<file path="src/rtl/trap_arbiter_if.sv">
// Commit-point trap bus between the pipeline/CSR side and the trap arbiter.
// The arbiter connects through the slave modport; the driving side uses master.
interface trap_arbiter_if #(
   parameter int XLEN = 32,
   parameter int NIRQ = 12
);
   logic            inst_valid;
   logic [15:0]     exc_vec;
   logic [XLEN-1:0] exc_pc;
   logic [XLEN-1:0] exc_tval;
   logic [NIRQ-1:0] irq_raw;
   logic [NIRQ-1:0] irq_en;
   logic            glb_ie;
   logic            trap_ack;
   logic            trap_req;
   logic [XLEN-1:0] trap_cause;
   logic [XLEN-1:0] trap_epc;
   logic [XLEN-1:0] trap_val;
   logic            flush;
   logic            busy;
   logic [NIRQ-1:0] irq_pend;

   modport master (
      output inst_valid, exc_vec, exc_pc, exc_tval, irq_raw, irq_en, glb_ie, trap_ack,
      input  trap_req, trap_cause, trap_epc, trap_val, flush, busy, irq_pend
   );

   modport slave (
      input  inst_valid, exc_vec, exc_pc, exc_tval, irq_raw, irq_en, glb_ie, trap_ack,
      output trap_req, trap_cause, trap_epc, trap_val, flush, busy, irq_pend
   );
endinterface

</file>
<file path="src/rtl/trap_arbiter.sv">
// Trap arbiter: picks one interrupt or exception at the commit point, holds it
// for the CSR unit until acknowledged, then flushes the pipeline.
module trap_arbiter #(
   parameter int XLEN      = 32,
   parameter int NIRQ      = 12,
   parameter int SYNC_STG  = 2,
   parameter int FLUSH_CYC = 2
) (
   input logic         clk,
   input logic         rst,
   trap_arbiter_if.slave bus
);
   localparam logic [1:0] IDLE  = 2'd0;
   localparam logic [1:0] REQ   = 2'd1;
   localparam logic [1:0] FLUSH = 2'd2;

   localparam int CNT_W = $clog2(FLUSH_CYC + 1);
   localparam int IDX_W = $clog2(NIRQ);

   // Priority tables listed lowest first, so the last hit in a scan wins.
   localparam int IRQ_STD [12] = '{4, 0, 8, 6, 2, 10, 5, 1, 9, 7, 3, 11};
   localparam int EXC_ORD [16] = '{14, 10, 5, 7, 13, 15, 4, 6, 8, 9, 11, 2, 0, 1, 12, 3};

   logic [NIRQ-1:0]  sync_q [SYNC_STG];
   logic [NIRQ-1:0]  irq_pend;
   logic [1:0]       state;
   logic [CNT_W-1:0] flush_cnt;
   logic             req_q;
   logic             flush_q;
   logic [XLEN-1:0]  cause_q;
   logic [XLEN-1:0]  epc_q;
   logic [XLEN-1:0]  val_q;

   logic             irq_hit;
   logic [IDX_W-1:0] irq_code;
   logic             exc_hit;
   logic [3:0]       exc_code;
   logic             int_ok;
   logic [XLEN-1:0]  cause_nxt;

   always_ff @(posedge clk) begin
      if (rst) begin
         for (int i = 0; i < SYNC_STG; i++) sync_q[i] <= '0;
      end else begin
         sync_q[0] <= bus.irq_raw;
         for (int i = 1; i < SYNC_STG; i++) sync_q[i] <= sync_q[i-1];
      end
   end

   assign irq_pend = sync_q[SYNC_STG-1] & bus.irq_en;

   // Lines 12 and up outrank every standard line, higher index first.
   always_comb begin
      irq_hit  = 1'b0;
      irq_code = '0;
      for (int j = 0; j < 12; j++) begin
         if (irq_pend[IRQ_STD[j]]) begin
            irq_hit  = 1'b1;
            irq_code = IDX_W'(IRQ_STD[j]);
         end
      end
      for (int i = 12; i < NIRQ; i++) begin
         if (irq_pend[i]) begin
            irq_hit  = 1'b1;
            irq_code = IDX_W'(i);
         end
      end
   end

   always_comb begin
      exc_hit  = |bus.exc_vec;
      exc_code = '0;
      for (int j = 0; j < 16; j++) begin
         if (bus.exc_vec[EXC_ORD[j]]) exc_code = 4'(EXC_ORD[j]);
      end
   end

   always_comb begin
      int_ok    = bus.glb_ie & irq_hit;
      cause_nxt = '0;
      if (int_ok) begin
         cause_nxt[XLEN-1]    = 1'b1;
         cause_nxt[IDX_W-1:0] = irq_code;
      end else begin
         cause_nxt[3:0] = exc_code;
      end
   end

   always_ff @(posedge clk) begin
      if (rst) begin
         state     <= IDLE;
         req_q     <= 1'b0;
         flush_q   <= 1'b0;
         flush_cnt <= '0;
         cause_q   <= '0;
         epc_q     <= '0;
         val_q     <= '0;
      end else begin
         case (state)
            IDLE: begin
               if (bus.inst_valid && (int_ok || exc_hit)) begin
                  cause_q <= cause_nxt;
                  epc_q   <= bus.exc_pc;
                  val_q   <= int_ok ? '0 : bus.exc_tval;
                  req_q   <= 1'b1;
                  state   <= REQ;
               end
            end
            REQ: begin
               if (bus.trap_ack) begin
                  req_q     <= 1'b0;
                  flush_q   <= 1'b1;
                  flush_cnt <= CNT_W'(FLUSH_CYC);
                  state     <= FLUSH;
               end
            end
            FLUSH: begin
               flush_cnt <= flush_cnt - CNT_W'(1);
               if (flush_cnt == CNT_W'(1)) begin
                  flush_q <= 1'b0;
                  state   <= IDLE;
               end
            end
            default: begin
               req_q   <= 1'b0;
               flush_q <= 1'b0;
               state   <= IDLE;
            end
         endcase
      end
   end

   assign bus.trap_req   = req_q;
   assign bus.trap_cause = cause_q;
   assign bus.trap_epc   = epc_q;
   assign bus.trap_val   = val_q;
   assign bus.flush      = flush_q;
   assign bus.busy       = (state != IDLE);
   assign bus.irq_pend   = irq_pend;
endmodule

</file>
<file path="src/flat_wrapper.sv">
// flat-port wrapper written by rule: the top's interface ports become plain ports
module trap_arbiter_flat 
#(
   parameter int XLEN      = 32,
   parameter int NIRQ      = 12,
   parameter int SYNC_STG  = 2,
   parameter int FLUSH_CYC = 2
)
  (clk, rst, bus_inst_valid, bus_exc_vec, bus_exc_pc, bus_exc_tval, bus_irq_raw, bus_irq_en, bus_glb_ie, bus_trap_ack, bus_trap_req, bus_trap_cause, bus_trap_epc, bus_trap_val, bus_flush, bus_busy, bus_irq_pend);
  trap_arbiter_if #(.XLEN(XLEN), .NIRQ(NIRQ)) bus_i ();
  input logic clk;
  input logic rst;
  input wire logic [$bits(bus_i.inst_valid)-1:0] bus_inst_valid;
  input wire logic [$bits(bus_i.exc_vec)-1:0] bus_exc_vec;
  input wire logic [$bits(bus_i.exc_pc)-1:0] bus_exc_pc;
  input wire logic [$bits(bus_i.exc_tval)-1:0] bus_exc_tval;
  input wire logic [$bits(bus_i.irq_raw)-1:0] bus_irq_raw;
  input wire logic [$bits(bus_i.irq_en)-1:0] bus_irq_en;
  input wire logic [$bits(bus_i.glb_ie)-1:0] bus_glb_ie;
  input wire logic [$bits(bus_i.trap_ack)-1:0] bus_trap_ack;
  output wire logic [$bits(bus_i.trap_req)-1:0] bus_trap_req;
  output wire logic [$bits(bus_i.trap_cause)-1:0] bus_trap_cause;
  output wire logic [$bits(bus_i.trap_epc)-1:0] bus_trap_epc;
  output wire logic [$bits(bus_i.trap_val)-1:0] bus_trap_val;
  output wire logic [$bits(bus_i.flush)-1:0] bus_flush;
  output wire logic [$bits(bus_i.busy)-1:0] bus_busy;
  output wire logic [$bits(bus_i.irq_pend)-1:0] bus_irq_pend;
  assign bus_i.inst_valid = bus_inst_valid;
  assign bus_i.exc_vec = bus_exc_vec;
  assign bus_i.exc_pc = bus_exc_pc;
  assign bus_i.exc_tval = bus_exc_tval;
  assign bus_i.irq_raw = bus_irq_raw;
  assign bus_i.irq_en = bus_irq_en;
  assign bus_i.glb_ie = bus_glb_ie;
  assign bus_i.trap_ack = bus_trap_ack;
  assign bus_trap_req = bus_i.trap_req;
  assign bus_trap_cause = bus_i.trap_cause;
  assign bus_trap_epc = bus_i.trap_epc;
  assign bus_trap_val = bus_i.trap_val;
  assign bus_flush = bus_i.flush;
  assign bus_busy = bus_i.busy;
  assign bus_irq_pend = bus_i.irq_pend;
  trap_arbiter #(.XLEN(XLEN), .NIRQ(NIRQ), .SYNC_STG(SYNC_STG), .FLUSH_CYC(FLUSH_CYC)) u_core (.clk(clk), .rst(rst), .bus(bus_i));
endmodule
</file>
<file path="config.mk">
export PLATFORM = asap7
export DESIGN_NAME = trap_arbiter_flat
export DESIGN_NICKNAME = d
export VERILOG_FILES = /design/src/rtl/trap_arbiter_if.sv /design/src/rtl/trap_arbiter.sv /design/src/flat_wrapper.sv
export SDC_FILE = /design/constraint.sdc
export NUM_CORES = 1
export LEC_CHECK = 0
export BUFFER_PORTS_ARGS = -buffer_cell BUFx4_ASAP7_75t_R
export CORE_ASPECT_RATIO = 0.6
export CORE_MARGIN = 3
export CORE_UTILIZATION = 45
export CORNER = TC
export DETAILED_ROUTE_END_ITERATION = 8
export PLACE_DENSITY = 0.76
export REMOVE_ABC_BUFFERS = 1
export SLEW_MARGIN = 40
export SYNTH_ARGS = -nofsm -noshare
export SYNTH_HDL_FRONTEND = slang
export SYNTH_SLANG_ARGS = --single-unit
</file>
<file path="constraint.sdc">
# times in ps, capacitances in fF
create_clock -name clk -period 430 [get_ports clk]
set_clock_uncertainty 5 [all_clocks]
set_input_delay 86 -clock clk [delete_from_list [all_inputs] [get_ports clk]]
set_output_delay 86 -clock clk [all_outputs]
set_load 2 [all_outputs]
</file>
======== Yosys cells after proc, flatten, opt, wreduce, memory -nomap -nowiden ========
Memories as Yosys holds them, arrays and structs flattened.
Index checks and enable logic that the tools add are counted.
W data, S select, Z words.
word-level totals
  bits in registers ....................... 75
  latch bits .............................. 0
  memory bits (writable) .................. 24
  ROM bits ................................ 0
  bits of input ports ..................... 109
  output and inout port bits .............. 111
  logic and storage cells ................. 91
  memories ................................ 1
operators by class
  $add $sub $neg .......................... 1
  multipliers ............................. 0
  div/mod/pow operators ................... 0
  $lt $le $gt $ge ......................... 0
  equality and inequality tests ........... 6
  shifts and indexed selects .............. 0
  muxes and demuxes ....................... 59
  bitwise operators ....................... 6
  reduce and logical (&&, ||, !) cells .... 11
memories
  name           words  width  read ports  clocked after Yosys merged registers in  write ports  line                RTL
  u_core.sync_q  2      12     2           0                                        2            trap_arbiter.sv:24  logic [NIRQ-1:0] sync_q [SYNC_STG];
operators by type and width
  cell                   number
  $mux W4                27
  $mux W32               1
  $mux W12               2
  $mux W1                20
  $reduce_or A16 Y1      1
  $and A12 B12 Y12       1
  $reduce_and A3 Y1      3
  $mux W2                3
  $mux W3                2
  $pmux W1 S3            2
  $pmux W2 S3            1
  $eq A2 B1 Y1 const B   2
  $ne A2 B1 Y1 const B   2
  $pmux W2 S2            1
  $reduce_and A2 Y1      2
  $reduce_bool A2 Y1     2
  $eq A2 B2 Y1 const B   1
  $logic_not A2 Y1       1
  $ne A2 B2 Y1 const B   1
  $not A1 Y1             2
  $or A1 B1 Y1           2
  $sub A2 B1 Y2 const B  1
  $and A1 B1 Y1          1
  $logic_and A1 B1 Y1    1
  $logic_or A1 B1 Y1     1

======== Longest topological paths before layout ========
Gate-level depths: netlist of run 1.
An unclocked memory read counts as a cell.
  word-level depth ........................ 19
  gate-level depth with buffers ........... 7
  depth with buffers taken out ............ 6

======== Worst setup path after synthesis of run 1 ========
Ideal clock, no wire load.
  path type ............................... input to register
  start point ............................. input port bus_exc_vec[13]
  end point ............................... register u_core.epc_q[0] (netlist: u_core.bus.trap_epc[0])
  library setup time ...................... 20.1 ps
  data arrival time ....................... 331.9 ps
  data required time ...................... 404.9 ps
  setup slack ............................. 73.0 ps
  cell stages on the path ................. 7
  buffers on the path ..................... 1
  cells stage by stage .................... OR4x1 -> OR5x1 -> OA21x2 -> AOI21x1 -> BUFx6f -> OR2x2 -> OA211x2
on the way
  word-level cells in the longest chain between the ends .. 4
ends and longest elaborated chain
  item                                line                 RTL
  start: declaration                  flat_wrapper.sv:14   input wire logic [$bits(bus_i.exc_vec)-1:0] bus_exc_vec;
  $reduce_or A16 Y1                   trap_arbiter.sv:71   exc_hit = |bus.exc_vec;
  $logic_or A1 B1 Y1                  trap_arbiter.sv:101  if (bus.inst_valid && (int_ok || exc_hit)) begin
  $logic_and A1 B1 Y1                 trap_arbiter.sv:101
  $reduce_and A2 Y1 (no source line)  -
  end signal: assignment              trap_arbiter.sv:103  epc_q <= bus.exc_pc;
  end: declaration                    trap_arbiter.sv:31   logic [XLEN-1:0] epc_q;
No other way between the ends.
A chain may end at the register's enable or synchronous reset.

==> results of run 1 <==
[worst paths after layout]
kind,startpoint,to
worst max-delay path,u_core.sync_q[0][17],u_core.bus.trap_val[23]
worst min-delay path,bus_irq_raw[10],u_core.sync_q[0][10]
worst max register to register,u_core.sync_q[0][17],u_core.bus.trap_val[23]
worst min register to register,u_core.sync_q[0][2],u_core.sync_q[0][14]
[layout make-up]
cell class | count | share of cell area
Multi-Input combinational cell | 252 | 0.306
Clock inverter | 5 | 0.00623
Tie cell | 27 | 0.0140
Clock buffer | 11 | 0.0158
Tap cell | 66 | 0.0229
Inverter | 100 | 0.0521
Timing Repair Buffer | 198 | 0.240
Sequential cell | 99 | 0.343
[critical path, cell delays in order (launching register included)]
cell	delay, ps
DFFHQNx1	59
INVx1	19
AO222x2	50
OR4x1	51
NAND2x1	24
BUFx3	42
AO32x1	35
AND2x2	21
[cell families (layout without fill, tap and decap cells)]
logic type,count (synthesis),count (layout),share of synthesized area
buffers and inverters,155,314,0.140
and+or+nand+nor,143,143,0.200
AOI/OAI and AO/OA,109,109,0.205
DFF,99,99,0.454
other,1,27,0.000688
[sequential cells by signal, summed over array words and instances (netlist names)]
name / count
u_core.bus.trap_epc: 32
u_core.bus.trap_req: 1
u_core.sync_q: 24
u_core.state: 2
u_core.bus.flush: 1
u_core.bus.trap_cause: 5
u_core.flush_cnt: 2
u_core.bus.trap_val: 32
[layer usage]
metal / wire length [um] / vias to the layer above / GRT usage
M1: - / 1970 / -
M2: 650 / 2492 / 0.137
M3: 711 / 433 / 0.108
M4: 437 / 123 / 0.0775
M5: 185 / 0 / 0.0372
M6: 0 / 0 / 0
M7: 0 / - / 0
[where the power goes]
| part | switching, mW | internal (mW) | leakage [nW] | total (mW) |
|---|---|---|---|---|
| sequential | 0.00960 | 0.305 | 22.3 | 0.314 |
| clock | 0.0988 | 0.0649 | 2.35 | 0.164 |
| combinational | 0.0845 | 0.105 | 56.3 | 0.189 |
[cells in the mapped netlist, drive strengths merged, types with 3 or more instances]
library cell	number	area share
OR4	4	0.0064
OR2	35	0.048
AO222	4	0.011
NAND2	6	0.0083
OR3	5	0.0069
AND2	60	0.083
AO221	3	0.0069
OA21	10	0.016
AO21	13	0.018
BUF	55	0.071
NOR2	23	0.032
AND3	4	0.0055
OA211	35	0.064
DFFHQN	99	0.45
AO32	33	0.061
AND4	4	0.0064
INV	100	0.069
[through the flow]
stage	power (mW)	setup slack, ps
finish	0.667	96.9
detailed placement	0.516	43.9
floorplan	0.431	-70.9
global route	0.688	89.3
CTS	0.670	97.1
global placement	0.514	49.2
==> results.cfg, run 1 <==
[final_layout]
fin_area_um2 = 84.2
final_core_util = 0.618
final_cell_mix = BUFx4, INVx1, DFFHQNx1, AND2x2
n_antenna_cell = 0
final_net_count = 796
fillers = 719
ff_latch_area_um2 = 28.9
final_cell_count_no_fill = 758
multi_input_area_um2 = 25.7
final_common_cell = BUFx4
syn2layout_area_growth_pct = 32.5
final_layout_size_suffix_gt1_frac = 0.522

[setup_path]
cp.arrival_ps = 385
worstPathMaxFanout = 34
crit_type = flip-flop to flip-flop
startpoint_type = flip-flop
r2r_slack_ps = 97
worstRegToRegCells = 7
critPathRequiredTime_ps = 482
endpoint_kind = flip-flop

[global_route]
grt_pass1_wl_mm = 2.84
grt_usage = 0.0716
grt_pass1_vias = 4784
globalRouteOverflowTotal = 0
grt_max_degree = 61

[timing]
maxSlewHeadroom = 0.696
min_period_over_period = 0.775
finalHoldViolations = 0
fin_tns_setup_ps = 0
post-route-min-period_ps = 333
rsz0062_at_grt = no
clock.fmax_ghz = 3.00
whs_ps = 36.1
worst_pin_slew_ps = 97.1
setup_violations = 0
maxSlewViolCount = 0

[clock_tree]
htreeDepth = 3
cts_inserted_buffers = 9
postCtsSetupRepairBufs = 0
path_clk_slew_ps = 31
clock_latency_ps = 67
clock-sinks = 99
cts_resized = 0
cts_tree = done
clock_tree.buffer_depth = 2
cts-root-buf = BUFx4
ctsHoldBuffers = 0

[synthesis]
synthArstFlopShare = 0
avgSynthCellArea_um2 = 0.125
syn_inst = 507
ys_dominant_reg_cell = DFFHQNx1
mappedNetlistArea_um2 = 63.5
ys.warnings.count = 1
synth.distinct_cells = 29
ys_seq_elements = 99
yosysSeqAreaShare = 0.454

[job]
maxCapViolations = 0

[routing]
drc = 0
wl_mm = 1.99
first_pass_iters = 4
via_per_inst = 6.62
dr_total_vias = 5018
wire_per_inst_um = 2.62
drtIter0Drc = 158
postRouteAntennaNets = 0

[floorplanning]
initial_core_util = 0.467
dieArea_um2 = 324
io_pins = 220
die_y_um = 15.2
rows = 33
die_w_um = 21.3
core_um2 = 136

[placed_design]
gp_congestion = 0.545
dpl.hpwl_mm = 1.66
port_buffers = 192
dpl.cell_count = 742
post_dp_cell_area_um2 = 82.3

[power_and_ir_drop]
peakVddDrop_v = 0.00267
p_leak_nw = 81.0
powerDensity_mw_per_mm2 = 7930

[min_path]
hold_depth = 2
min_path_type = input pin to flip-flop

[outcome]
status = finished clean
No activity file was read; power rests on OpenSTA's default activity.
==> run 2, diff against run 1 <==
- CORE_UTILIZATION: 45 -> 44
- PLACE_DENSITY: 0.76 -> 0.78
- clock period: 430 -> 300 ps (I/O delays scaled with it)
==> run 2 against run 1 <==
  * The run now ends with setup timing unresolved
  * Non-clock buffer count increased by 36
  * Core utilization grew 2.8 points
  * Global-route usage decreased by 0.10 points
  * Clock power rose by 56%
  * Die area is 1.5% higher
  * Largest power group unchanged
  * Clock-buffer cell count up 1
  * Cell count grew 4.7%
  * Routed wire length up 6.0%
  * Register-to-register slack lost 110 ps
  * Sequential cell count unchanged
  * Via count grew 5.9%
  * Critical path depth increased by 1
==> results.cfg, run 2 (synthesis gave the netlist of run 1 again) <==
[final_layout]
final_common_cell = BUFx4
final_layout_size_suffix_gt1_frac = 0.547
final_net_count = 832
final_cell_mix = BUFx4, INVx1, DFFHQNx1, AND2x2
n_antenna_cell = 0
syn2layout_area_growth_pct = 40.1
fillers = 683

[power_and_ir_drop]
p_leak_nw = 87.8
powerDensity_mw_per_mm2 = 11400
peakVddDrop_v = 0.00448

[setup_path]
endpoint_kind = flip-flop
r2r_slack_ps = -10
crit_type = flip-flop to flip-flop
r2r-end = u_core.bus.trap_val[20]
worstRegToRegCells = 8
cp.arrival_ps = 359
setup.worst_path.start = u_core.sync_q[0][17]
r2r_start = u_core.sync_q[0][17]
startpoint_type = flip-flop
worstPathMaxFanout = 14
critPathRequiredTime_ps = 349

[timing]
rsz0062_at_grt = yes
setup_ws_ps = -9.81
finalHoldViolations = 0
min_period_over_period = 1.03
post-route-min-period_ps = 310
clock.fmax_ghz = 3.23
worst_pin_slew_ps = 92.3
maxSlewViolCount = 0
setup_violations = 64
whs_ps = 11.2
fin_tns_setup_ps = -359
maxSlewHeadroom = 0.712

[routing]
drc = 0
wl_mm = 2.10
first_pass_iters = 4
dr_wl_m4_um = 469
wl_m2_um = 713
dr_total_vias = 5312
postRouteAntennaNets = 0
via_per_inst = 6.69
routed.top_layer = M5
wl_m3_um = 705
drtIter0Drc = 126
wire_per_inst_um = 2.65

[clock_tree]
cts_tree = done
cts_inserted_buffers = 9
cts-root-buf = BUFx4
htreeDepth = 3
clock-sinks = 99
clock_latency_ps = 66
clock_tree.buffer_depth = 2
path_clk_slew_ps = 30

[floorplanning]
die_y_um = 15.3
dieArea_um2 = 329
core_um2 = 138
initial_core_util = 0.462
rows = 33
die_w_um = 21.5
io_pins = 220

[placed_design]
dpl.hpwl_mm = 1.69
port_buffers = 192
gp_congestion = 0.545

[global_route]
grt_pass1_vias = 4891
grt_max_degree = 53
grt_pass1_wl_mm = 2.83
grt_usage = 0.0706
globalRouteOverflowTotal = 0

[min_path]
hp-start = bus_irq_raw[6]
min_path_type = input pin to flip-flop
min_to = u_core.sync_q[0][6]
hold_depth = 2

[outcome]
status = complete, but fails checks
violations = setup timing

[job]
maxCapViolations = 0
==> run 2: worst max path at each step <==
stage / endpoint / depth (start not counted)
finish: u_core.bus.trap_val[20] / 8
global route: u_core.bus.trap_val[20] / 8
CTS: u_core.bus.trap_val[4] / 7
global placement: u_core.bus.trap_epc[1] / 8
detailed placement: u_core.bus.trap_epc[23] / 8
floorplan: u_core.bus.trap_val[0] / 6
==> run 2: final cells by class <==
type,count,area (um^2),area share
tie,27,1.18,0.0133
timing repair buffer,234,24.5,0.276
clock buffer,12,1.68,0.0188
clock inverter,4,0.642,0.00721
sequential,99,28.9,0.324
inverter,100,4.39,0.0493
multi-input combinational,252,25.8,0.290
tap,66,1.92,0.0216
==> run 2: worst max-delay path, cell delays in order, from the launching register on <==
cell	delay (ps)
DFFHQNx1	58
INVx1	14
AO222x2	45
OR4x1	50
AOI21x1	24
BUFx6f	29
BUFx12f	23
AO32x1	26
AND2x2	20
==> run 2: stage by stage <==
stage / util / total power [mW] / std cells / worst slack (ps) / instance area [um^2]
2_1_floorplan: - / 0.618 / 478 / -175 / 60.2
3_3_place_gp: 0.617 / 0.749 / 769 / -45.7 / 84.9
3_5_place_dp: 0.617 / 0.752 / 769 / -48.0 / 84.9
4_1_cts: 0.634 / 0.996 / 785 / -1.32 / 87.2
5_1_grt: 0.647 / 1.04 / 794 / -18.8 / 89.0
6_report: 0.647 / 1.01 / 794 / -9.81 / 89.0
==> run 2: routing by layer <==
| metal | up-vias | global-route usage |
|---|---|---|
| M3 | 455 | 0.101 |
| M7 | - | 0 |
| M2 | 2696 | 0.135 |
| M1 | 2042 | - |
| M4 | 119 | 0.0786 |
| M5 | 0 | 0.0417 |
| M6 | 0 | 0 |
==> run 2: where the power goes <==
group	leakage [nW]	internal [mW]	switching (mW)
sequential	22.3	0.437	0.0122
combinational	62.7	0.176	0.132
clock	2.79	0.117	0.140
==> run 2: what timing repair did <==
item | CTS | global route
gates cloned | 0 | 5
hold buffers | 0 | 0
gates resized for setup | 0 | 18
setup buffers | 0 | 4
setup endpoints to repair | 28 | 63
pin swaps | 5 | 5
==> run 3, diff against run 2 <==
- SETUP_SLACK_MARGIN: default -> 20.0
==> run 3 against run 2 <==
  * Register-to-register slack gained 7 ps
  * Sequential power about the same
  * The run still ends with setup timing unresolved
  * Critical endpoint is now u_core.bus.trap_val[29]
  * Largest cell class unchanged
  * Hold slack worse by 0.72 ps
==> results.cfg, run 3 (synthesis gave the netlist of run 1 again) <==
[outcome]
status = complete, but fails checks
violations = setup timing

[placed_design]
place_ws_ps = -48.0
port_buffers = 192
dpl.hpwl_mm = 1.69
gp_congestion = 0.545
dpl.cell_count = 769

[final_layout]
final_common_cell = BUFx4
final_net_count = 828
n_antenna_cell = 0
final_core_util = 0.642
final_cell_mix = BUFx4, INVx1, DFFHQNx1, AND2x2
ff_latch_area_um2 = 28.9
final_layout_size_suffix_gt1_frac = 0.544
multi_input_area_um2 = 25.8
syn2layout_area_growth_pct = 39.1
final_cell_count_no_fill = 790
fillers = 676

[setup_path]
path_cells = INVx1, AO222x2, OR4x1, AOI21x1, BUFx6f, BUFx12f, AO32x1, AND2x2
cp_slowest_stage_delay_ps = 55
critPathRequiredTime_ps = 349
crit_type = flip-flop to flip-flop
path_delay_family = compound AO/OA/AOI/OAI gates
cp_num_buf_inv = 3
cp.arrival_ps = 352
r2r_start = u_core.sync_q[0][18]
r2r-end = u_core.bus.trap_val[29]
worstPathMaxFanout = 16
slowest_stage = DFFHQNx1
r2r_slack_ps = -3
worstRegToRegCells = 8
startpoint_type = flip-flop
endpoint_kind = flip-flop

[clock_tree]
clock_latency_ps = 67
cts-root-buf = BUFx4
path_clk_slew_ps = 31
cts_tree = done
clock_tree.buffer_depth = 2
clock-sinks = 99
cts_inserted_buffers = 9
htreeDepth = 3

[min_path]
hp-start = bus_irq_raw[6]
min_to = u_core.sync_q[0][6]
hold_depth = 2
min_path_type = input pin to flip-flop

[routing]
wl_mm = 2.05
wire_per_inst_um = 2.59
first_pass_iters = 4
drtIter0Drc = 108
postRouteAntennaNets = 0
via_per_inst = 6.66
drc = 0
dr_total_vias = 5260

[timing]
maxSlewViolCount = 0
setup_violations = 31
min_period_over_period = 1.01
setup_ws_ps = -3.12
post-route-min-period_ps = 303
whs_ps = 10.4
clock.fmax_ghz = 3.30
worst_pin_slew_ps = 90.4
finalHoldViolations = 0
maxSlewHeadroom = 0.717
rsz0062_at_grt = yes

[floorplanning]
core_um2 = 138
io_pins = 220
die_y_um = 15.3
initial_core_util = 0.462
die_w_um = 21.5
dieArea_um2 = 329
rows = 33

[power_and_ir_drop]
p_clk_frac = 0.254
total_power_mw = 1.01
peakVddDrop_v = 0.00447
powerDensity_mw_per_mm2 = 11400
p_int_mw = 0.724
swShare = 0.280
seqPwrFrac = 0.447
switching_power_mw = 0.281
comb_power_share = 0.299
p_leak_nw = 86.9

[global_route]
grt_pass1_vias = 4906
globalRouteOverflowTotal = 0
grt_max_degree = 53
grt_pass1_wl_mm = 2.88
grt_usage = 0.0722

[job]
maxCapViolations = 0
## run 3: cell count changes in the layout (fill, tap and decap cells not counted)
cell / previous run / this run
BUFx3: 30 / 29
BUFx6f: 5 / 4
BUFx4f: 2 / 1
BUFx12f: 4 / 3
## run 3: area by class of cell
type	instances	share of cell area
repair buffers	230	0.271
inverters	100	0.0497
clock buffers	12	0.0190
flip-flops and latches	99	0.327
clock inverters	4	0.00726
tie cells	27	0.0134
multi-input cells	252	0.292
well taps	66	0.0218
## run 3: worst max-delay path by stage
| stage | from | endpoint | slack [ps] | cells past startpoint |
|---|---|---|---|---|
| after CTS | u_core.sync_q[0][18] | u_core.bus.trap_val[29] | -0.9 | 8 |
| final | u_core.sync_q[0][18] | u_core.bus.trap_val[29] | -3 | 8 |
| after global placement | bus_exc_vec[13] | u_core.bus.trap_epc[1] | -46 | 8 |
| after floorplan | bus_exc_vec[13] | u_core.bus.trap_val[0] | -175 | 6 |
| after global routing | u_core.sync_q[0][18] | u_core.bus.trap_val[29] | -12 | 8 |
| after detailed placement | bus_exc_vec[13] | u_core.bus.trap_epc[23] | -48 | 8 |
## run 3: stage by stage
step | area [um^2] | setup TNS [ps]
after floorplan | 60.2 | -12063
after global placement | 84.9 | -2823
after detailed placement | 84.9 | -2925
after CTS | 88.3 | -2.36
after global routing | 88.4 | -525
final | 88.4 | -35.4
## run 3: power groups by stage
| stage | Sequential [mW] | Combinational, mW | Clock (mW) |
|---|---|---|---|
| 4_1_cts | 0.450 | 0.302 | 0.259 |
| 5_1_grt | 0.451 | 0.315 | 0.271 |
| 3_5_place_dp | 0.466 | 0.286 | 0 |
| 3_3_place_gp | 0.466 | 0.283 | 0 |
| 6_report | 0.449 | 0.301 | 0.256 |
| 2_1_floorplan | 0.466 | 0.153 | 0 |
## run 3: routing by layer
layer | GRT usage | routed length (um) | up-vias | part of all wire
M2 | 0.142 | 693 | 2666 | 0.34
M7 | 0 | 0 | - | 0
M4 | 0.0773 | 456 | 116 | 0.22
M5 | 0.0407 | 209 | 0 | 0.10
M1 | - | - | 2034 | -
M3 | 0.104 | 691 | 444 | 0.34
M6 | 0 | 0 | 0 | 0
## run 3: repair_timing
action / CTS / global route
endpoints found under the setup margin: 66 / 70
setup buffers: 2 / 0
pin swaps: 3 / 8
gates cloned: 3 / 0
resized for setup: 11 / 2
hold buffers: 0 / 0
## run 3: worst register-to-register path, delay by kind of cell (launching register included)
family	cells	stage delay, ps
and+or+nand+nor	2	73
DFF	1	55
AOI/OAI and AO/OA	3	98
buffers and inverters	3	60
